## config.mk

```make
export PLATFORM = asap7
export DESIGN_NAME = fixed_sqrt_flat
export DESIGN_NICKNAME = d
export VERILOG_FILES = /design/src/rtl/fixed_sqrt_if.sv /design/src/rtl/fixed_sqrt.sv /design/src/flat_wrapper.sv
export SDC_FILE = /design/constraint.sdc
export NUM_CORES = 1
export LEC_CHECK = 0
export BUFFER_PORTS_ARGS = -buffer_cell BUFx4_ASAP7_75t_R
export CAP_MARGIN = 5
export CORE_UTILIZATION = 40
export CORNER = WC
export CTS_CLUSTER_SIZE = 28
export DETAILED_ROUTE_END_ITERATION = 7
export SKIP_CTS_REPAIR_TIMING = 1
export SLEW_MARGIN = 20
export SYNTH_ARGS = -nofsm -noshare
export SYNTH_HDL_FRONTEND = slang
export SYNTH_SLANG_ARGS = --single-unit
```

## constraint.sdc

```tcl
# times in ps, capacitances in fF
create_clock -name clk -period 1870 [get_ports clk]
set_clock_uncertainty 10 [all_clocks]
set_input_delay 93.5 -clock clk [delete_from_list [all_inputs] [get_ports clk]]
set_output_delay 93.5 -clock clk [all_outputs]
set_load 2 [all_outputs]
```

## src/rtl/fixed_sqrt_if.sv

```systemverilog
// Radicand-in / root-out bus for fixed_sqrt.
//   in_valid  : radicand-valid strobe (upstream divider result-valid)
//   in_data   : radicand, unsigned UQ10.10
//   busy      : root iteration in progress
//   out_valid : one-cycle result strobe
//   out_data  : root, unsigned UQ5.10
// master = producer of radicands / consumer of roots; slave = fixed_sqrt.
interface fixed_sqrt_if;
  logic        in_valid;
  logic [19:0] in_data;
  logic        busy;
  logic        out_valid;
  logic [14:0] out_data;

  modport master (output in_valid, output in_data,
                  input  busy, input out_valid, input out_data);
  modport slave  (input  in_valid, input in_data,
                  output busy, output out_valid, output out_data);
endinterface

```

## src/rtl/fixed_sqrt.sv

```systemverilog
// Bit-serial fixed-point square root: out_data = floor(sqrt(in_data << 10)).
// One root bit is resolved per clock, MSB first, 15 clocks per result.
// Ports:
//   clk   : rising-edge clock
//   rst_n : synchronous active-low reset
//   sq    : fixed_sqrt_if.slave (in_valid/in_data in, busy/out_valid/out_data out)
module fixed_sqrt (
  input  logic         clk,
  input  logic         rst_n,
  fixed_sqrt_if.slave  sq
);

  localparam logic [0:0] IDLE = 1'b0;
  localparam logic [0:0] CALC = 1'b1;

  logic [0:0]  state_q, state_d;
  logic [19:0] rad_q, rad_d;
  logic [14:0] root_q, root_d;
  logic [14:0] bit_q, bit_d;
  logic [14:0] out_data_q, out_data_d;
  logic        out_valid_q, out_valid_d;

  logic [14:0] trial;
  logic [29:0] trial_sq;
  logic        fits;

  // Full 30-bit square against the radicand scaled to UQ20.20; the largest
  // root (7FFF) squared still fits, so nothing is truncated.
  assign trial    = root_q | bit_q;
  assign trial_sq = {15'b0, trial} * {15'b0, trial};
  assign fits     = (trial_sq <= {rad_q, 10'b0});

  always_comb begin
    state_d     = state_q;
    rad_d       = rad_q;
    root_d      = root_q;
    bit_d       = bit_q;
    out_data_d  = out_data_q;
    out_valid_d = 1'b0;
    case (state_q)
      IDLE: begin
        if (sq.in_valid) begin
          rad_d   = sq.in_data;
          root_d  = '0;
          bit_d   = 15'h4000;
          state_d = CALC;
        end
      end
      CALC: begin
        if (fits) root_d = trial;
        bit_d = bit_q >> 1;
        // Trial bit at position 0 means this edge resolves the last bit.
        if (bit_q[0]) begin
          out_data_d  = fits ? trial : root_q;
          out_valid_d = 1'b1;
          state_d     = IDLE;
        end
      end
      default: state_d = IDLE;
    endcase
  end

  always_ff @(posedge clk) begin
    if (!rst_n) begin
      state_q     <= IDLE;
      rad_q       <= '0;
      root_q      <= '0;
      bit_q       <= '0;
      out_data_q  <= '0;
      out_valid_q <= 1'b0;
    end else begin
      state_q     <= state_d;
      rad_q       <= rad_d;
      root_q      <= root_d;
      bit_q       <= bit_d;
      out_data_q  <= out_data_d;
      out_valid_q <= out_valid_d;
    end
  end

  assign sq.busy      = (state_q == CALC);
  assign sq.out_valid = out_valid_q;
  assign sq.out_data  = out_data_q;

endmodule

```

## src/flat_wrapper.sv

```systemverilog
// flat-port wrapper written by rule: the top's interface ports become plain ports
module fixed_sqrt_flat 
  (clk, rst_n, sq_in_valid, sq_in_data, sq_busy, sq_out_valid, sq_out_data);
  fixed_sqrt_if sq_i ();
  input  logic clk;
  input  logic rst_n;
  input wire logic [$bits(sq_i.in_valid)-1:0] sq_in_valid;
  input wire logic [$bits(sq_i.in_data)-1:0] sq_in_data;
  output wire logic [$bits(sq_i.busy)-1:0] sq_busy;
  output wire logic [$bits(sq_i.out_valid)-1:0] sq_out_valid;
  output wire logic [$bits(sq_i.out_data)-1:0] sq_out_data;
  assign sq_i.in_valid = sq_in_valid;
  assign sq_i.in_data = sq_in_data;
  assign sq_busy = sq_i.busy;
  assign sq_out_valid = sq_i.out_valid;
  assign sq_out_data = sq_i.out_data;
  fixed_sqrt u_core (.clk(clk), .rst_n(rst_n), .sq(sq_i));
endmodule
```

# After elaboration in Yosys (flattened, before gate mapping)
# Index checks and enable logic that the tools add are counted.
# Widths: inputs -> output; s select.
[totals]
word_cells = 23
input_bits = 23
out_inout_bits = 17
ff_bits = 67
[classes]
reduce_logical = 3
n_mux = 9
bitwise_logic = 2
multipliers = 1
eq_ne = 1
n_lt_le_gt_ge = 1
[op_table]
columns = ["operator", "n"]
rows = [
  ["$pmux 15 s2", 2],
  ["$mux 15", 3],
  ["$le 30x30->1", 1],
  ["$mul 15x15->30", 1],
  ["$or 15x15->15", 1],
  ["$reduce_and 2->1", 3],
  ["$mux 1", 3],
  ["$ne 2x2->1 const B", 1],
  ["$pmux 1 s2", 1],
  ["$not 1->1", 1],
]

# Depth between registers and ports, before layout
# Gate-level depths: netlist of run 1.
[logic_depth]
word_depth = 5
depth_mapped = 32
mapped_depth_nobuf = 27

# Worst setup path after synthesis of run 1
# No wires, ideal clock.
[synth_path]
path_kind = "register -> register"
from = "reg u_core.bit_q[6]"
to = "reg u_core.root_q[12]"
required_time_ps = 1851.8
setup_ps = 8.2
synth_period_minus_slack_ps = 1727.5
arrival_time_ps = 1709.2
n_path_buf = 6
path_stages_with_launch = 32
setup_slack_ps = 142.5
path_cell_list = "DFFHQNx1 -> BUFx2 -> NAND2x1 -> BUFx2 -> BUFx2 -> NAND2x1 -> FAx1 -> FAx1 -> INVx1 -> FAx1 -> INVx1 -> FAx1 -> INVx1 -> FAx1 -> INVx1 -> FAx1 -> OR3x1 -> OA211x2 -> AOI221x1 -> MAJx2 -> AO21x1 -> AO221x1 -> AO21x1 -> BUFx2 -> AND4x1 -> NOR3x1 -> OR4x1 -> AO211x2 -> AO21x2 -> BUFx6f -> AO32x1 -> BUFx3"
[synth_via]
elab_chain_len = 5
[synth_rtl]
columns = ["item", "line_no", "rtl"]
rows = [
  ["start: declaration", "fixed_sqrt.sv:19", "logic [14:0] bit_q, bit_d;"],
  ["start signal: assignment", "fixed_sqrt.sv:75", "bit_q <= bit_d;"],
  ["$or 15x15->15", "fixed_sqrt.sv:29", "assign trial = root_q | bit_q;"],
  ["$mul 15x15->30", "fixed_sqrt.sv:30", "assign trial_sq = {15'b0, trial} * {15'b0, trial};"],
  ["$le 30x30->1", "fixed_sqrt.sv:31", "assign fits = (trial_sq <= {rad_q, 10'b0});"],
  ["$mux 15", "--", ""],
  ["$pmux 15 s2", "--", ""],
  ["end signal: assignment", "fixed_sqrt.sv:74", "root_q <= root_d;"],
  ["end: declaration", "fixed_sqrt.sv:18", "logic [14:0] root_q, root_d;"],
]
# Every way passes these cells.
# A chain may end at the register's enable or synchronous reset.

# Worst setup path after layout of run 1
[layout_path]
from = "reg u_core.bit_q[3]"
to = "reg u_core.root_q[0]"
# The elaborated chain is that of the path after synthesis.

==> qor.yml, run 1 <==
timing:
  post-route-period-util_pct: 95.4
  whs_ps: 38.5
  worstMarginPinSlew_ps: 234
  setup_violations: 0
  setup_ws_ps: 85.9
  rsz0062_at_grt: "false"
  period_minus_slack_ps: 1784
  maxSlewViolCount: 0
  timing.fmax_mhz: 561
  hold_viol: 0
  setup_tns_ps: 0
  max-slew-margin-rel_pct: 26.8
yosys:
  yosysSeqAreaShare_pct: 12.3
  synth_warnings: 1
  netlist_instances: 1396
  synth-compound-area-share_pct: 21.0
  synth_comb_area_leader: "simple AND/OR/NAND/NOR gates"
  synth_fp_nets: 1514
  ys.flop_type: "DFFHQNx1"
  postSynthAreaPerCell_sq_um: 0.114
  synth_xor_area_share_pct: 15.0
  synthSimpleGateAreaFrac_pct: 24.5
  synth_cell_type_count: 45
  ys_async_sr_fraction_pct: 0
  syn_area_sq_um: 159
  synth-seq-cells: 67
  synth_adder_area_share_pct: 15.6
clock_network:
  clk_latency_ps: 100
  cts_tree: "built"
  cts-root-buf: "BUFx4"
  cts_buffer_depth: 2
  clkTransAtPathRegs_ps: 47
  cts_max_level: 3
  cts_buffers: 9
  cts_sinks: 67
layout:
  mostFrequentLayoutCell: "INVx1"
  final_area_sq_um: 165
  n_antenna_cell: 0
  final_cell_mix: "235 x INVx1, 113 x AND2x2, 97 x NAND2x1"
  nets: 1493
  finalNonFillerCells: 1526
  drive_above_1_share_pct: 36.7
  finish.utilization_pct: 42.0
  areaGrowthSynthToFinish_pct: 3.59
die:
  io_pins: 40
  rows: 73
  die_w_microns: 22.0
  start_util_pct: 40.6
  die_h_microns: 22.0
  coreArea_sq_um: 393
  dieArea_sq_um: 482
power_and_ir_drop:
  vdd_ir_drop_max_mv: 0.439
  p_per_area_nw_per_um2: 482
  total_power_uw: 79.5
  p_leak_nw: 2390
placement:
  dpl.cell_count: 1504
  dpl.hpwl_mm: 2.55
  routabilityCongestion: 0.559
  placed_area_sq_um: 161
  io_buffers: 39
  preCtsSetupSlack_ps: 103
global_routing:
  grt-busiest-layer: "M2"
  grt_use_m3_pct: 15.3
  m2_usage_pct: 21.0
  grt_use_m4_pct: 1.47
  grt_pass1_vias: 10100
  grt_overflow: 0
  grt_pass1_wl_mm: 5.05
  track_usage_pct: 7.97
  grt_max_degree: 41
setup_path:
  crit_type: "register to register"
  critPathSlowestCell: "FAx1"
  end_kind: "register"
  worstSetupStartpointType: "register"
  cp_common_cell: "FAx1"
  crit_fanout: 30
  worst_ep_arrival_time_ps: 1849
  worstPathRequired_ps: 1935
  slowest_delay_ps: 187
detailed_routing:
  drt_iter0_markers: 294
  finalWirelength_mm: 3.13
  vias: 11100
  firstDrtPassIters: 4
  drc: 0
  vias_per_cell: 7.27
  ant_nets: 0
  post_drt_wl_per_cell_microns: 2.05
min_path:
  min_path_type: "input pin to register"
flow_run:
  drv_cap: 0
status:
  status: "finished clean"
==> layer usage <==
layer | share of wire [%] | wire [microns]
M2 | 45 | 1400
M3 | 47 | 1480
M7 | 0 | 0
M5 | 0.74 | 23
M6 | 0 | 0
M4 | 7.1 | 223
==> critical path, delay by kind of cell (launching register included) <==
family | cells | cell delay [ps]
adders and majority gates | 6 | 522
xor gates and xnor gates | 2 | 103
DFF | 1 | 113
AOI/OAI and AO/OA | 7 | 426
buffers and inverters | 5 | 208
and+or+nand+nor | 7 | 359
==> final timing paths <==
path	startpoint	to	slack, ps	cells after the start
max	u_core.bit_q[3]	u_core.root_q[0]	86	27
min reg2reg	u_core.sq.out_data[12]	u_core.sq.out_data[12]	95	2
max reg2reg	u_core.bit_q[3]	u_core.root_q[0]	86	27
min	sq_in_data[12]	u_core.rad_q[12]	38	2
==> flip-flops by register name, indices dropped and copies added (netlist names) <==
name                 count
u_core.sq.out_valid      1
u_core.sq.busy           1
u_core.bit_q            15
u_core.sq.out_data      15
u_core.root_q           15
u_core.rad_q            20
==> synthesized netlist by cell type (all sizes together) (10+ instances only) <==
cell      n  share of area [%]
AND2    114                6.3
AND3     49                2.7
AND4     13               0.83
AO21     62                3.4
AO22     14                1.2
AO32     31                2.3
AOI21    13               0.95
AOI22    14                1.3
BUF     106                5.2
DFFHQN   67                 12
FA       95                 12
INV     235                6.5
MAJ      42                3.5
NAND2    97                5.3
NOR2     74                4.1
OA21     34                2.2
OA211    40                2.9
OAI21    10               0.73
OAI22    18                1.6
OR2      20                1.1
OR3      32                1.8
OR4      10               0.64
XNOR2    91                9.2
XOR2     57                5.7
==> cell families after synthesis <==
logic type / after synthesis
buf+inv: 341
flops: 67
xor+xnor: 148
simple gates: 430
compound gates: 273
fa+ha+maj: 137
==> layout make-up <==
type	instances	area, sq um
fillers	2018	228
inverters	235	10.3
repair buffers	74	6.63
clock buffers	10	1.36
flip-flops and latches	67	19.6
clock inverters	6	1.76
well taps	146	4.26
multi-input cells	988	121
==> report_power, final <==
group,internal [mW],switching (mW)
combinational,0.00583,0.00603
clock,0.0131,0.0164
sequential,0.0342,0.00146
Note: power is estimated with default switching activity, not from simulation.
==> run 2: changes to the inputs <==
--- a/config.mk
+++ b/config.mk
@@ -7,7 +7,7 @@
 export LEC_CHECK = 0
 export BUFFER_PORTS_ARGS = -buffer_cell BUFx4_ASAP7_75t_R
 export CAP_MARGIN = 5
-export CORE_UTILIZATION = 40
+export CORE_UTILIZATION = 30
 export CORNER = WC
 export CTS_CLUSTER_SIZE = 28
 export DETAILED_ROUTE_END_ITERATION = 7
==> qor.yml, run 2 (synthesized netlist as in run 1, its figures left out) <==
die:
  die_h_microns: 25.0
  die_w_microns: 25.0
  io_pins: 40
  coreArea_sq_um: 528
  rows: 85
  start_util_pct: 30.2
  dieArea_sq_um: 627
global_routing:
  grt_pass1_vias: 10200
  grt_pass1_wl_mm: 5.12
  track_usage_pct: 6.33
  grt_overflow: 0
  grt_max_degree: 42
layout:
  nets: 1490
  areaGrowthSynthToFinish_pct: 3.66
  mostFrequentLayoutCell: "INVx1"
  final_cell_mix: "235 x INVx1, 113 x AND2x2, 97 x NAND2x1"
  final_area_sq_um: 165
  drive_above_1_share_pct: 36.6
  finalNonFillerCells: 1547
  largest_reg_flops: 20
  n_antenna_cell: 0
  fillers: 2477
  regMostFlops: "u_core.rad_q"
placement:
  dpl.cell_count: 1525
  routabilityCongestion: 0.580
  io_buffers: 39
  dpl.hpwl_mm: 2.62
  placed_area_sq_um: 162
clock_network:
  clk_latency_ps: 82
  cts-root-buf: "BUFx8"
  clkTransAtPathRegs_ps: 29
  cts_sinks: 67
  cts_buffer_depth: 2
  cts_buffers: 9
  cts_tree: "built"
  cts_max_level: 3
setup_path:
  reg2reg_depth: 27
  worstSetupStartpointType: "register"
  worstPathRequired_ps: 1920
  crit_type: "register to register"
  crit_fanout: 30
  end_kind: "register"
  worst_ep_arrival_time_ps: 1819
timing:
  whs_ps: 62.0
  hold_viol: 0
  worstMarginPinSlew_ps: 238
  post-route-period-util_pct: 94.6
  max-slew-margin-rel_pct: 25.7
  period_minus_slack_ps: 1769
  maxSlewViolCount: 0
  setup_tns_ps: 0
  setup_violations: 0
  rsz0062_at_grt: "false"
  timing.fmax_mhz: 565
power_and_ir_drop:
  total_power_uw: 81.2
  p_per_area_nw_per_um2: 491
  internal_power_uw: 55.1
  pwr-share-comb_pct: 17.2
  p_leak_nw: 2390
  vdd_ir_drop_max_mv: 0.322
  clockPowerShare_pct: 38.3
  swShare_pct: 29.2
  switchingPower_uw: 23.7
  p_seq_share_pct: 44.5
status:
  status: "finished clean"
detailed_routing:
  vias: 11200
  post_drt_wl_per_cell_microns: 2.09
  vias_per_cell: 7.26
  m3_length_mm: 1.50
  firstDrtPassIters: 4
  ant_nets: 0
  m2_length_mm: 1.42
  drt_iter0_markers: 289
  route.m4.wl_microns: 298
  finalWirelength_mm: 3.24
  drc: 0
min_path:
  hold_depth: 2
  min_path_type: "input pin to register"
flow_run:
  drv_cap: 0
-- run 2: metal layers --
metal	share of wire, %	up-vias	global-route usage, %
M1	-	4299	-
M2	44	6416	16.5
M3	46	492	11.9
M4	9.2	20	1.76
M5	0.59	0	0.662
M6	0	0	0
M7	0	-	0
-- run 2: path summary, 6_finish.rpt --
path                                from                     end  slack, ps
setup / recovery         u_core.bit_q[3]        u_core.root_q[0]        101
hold / removal            sq_in_data[19]        u_core.rad_q[19]         62
hold reg to reg   u_core.sq.out_data[12]  u_core.sq.out_data[12]         96
setup reg to reg         u_core.bit_q[3]        u_core.root_q[0]        101
-- run 2: critical path: stages (launching register included) --
cell and delay, ps:
DFFHQNx1 108, NAND2x1 43, BUFx2 91, AND2x2 60, XOR2x2 48, XOR2x2 56
FAx1 67, INVx1 30, FAx1 60, INVx1 27, FAx1 36, INVx1 29
FAx1 128, INVx1 33, FAx1 180, OR3x1 72, OA211x2 60, AOI221x1 35
MAJx2 43, AO21x1 36, AO221x1 67, AO21x1 68, XOR2x2 54, MAJx2 42
OA211x2 57, AOI211x1 22, AO21x2 88, AO32x1 71
-- run 2: layout make-up --
| class | count | area (sq um) | share of cell area (%) |
|---|---|---|---|
| Clock buffer | 9 | 1.57 | 0.953 |
| Inverter | 235 | 10.3 | 6.22 |
| Clock inverter | 7 | 1.15 | 0.697 |
| Timing Repair Buffer | 71 | 6.44 | 3.90 |
| Tap cell | 170 | 4.96 | 3.00 |
| Multi-Input combinational cell | 988 | 121 | 73.4 |
| Sequential cell | 67 | 19.6 | 11.8 |
-- run 2: power by group through the flow --
stage | Combinational (mW) | Sequential, mW | Clock (mW)
after floorplan | 0.0134 | 0.0369 | 0
after global placement | 0.0139 | 0.0373 | 0
after detailed placement | 0.0139 | 0.0373 | 0
after CTS | 0.0140 | 0.0361 | 0.0319
after global routing | 0.0146 | 0.0362 | 0.0333
final | 0.0139 | 0.0361 | 0.0311
-- run 2: stage by stage --
step / worst slack, ps / utilization [%]
2_1_floorplan: 143 / -
3_3_place_gp: 126 / 30.6
3_5_place_dp: 107 / 30.7
4_1_cts: 105 / 31.2
5_1_grt: 19.5 / 31.3
6_report: 101 / 31.3
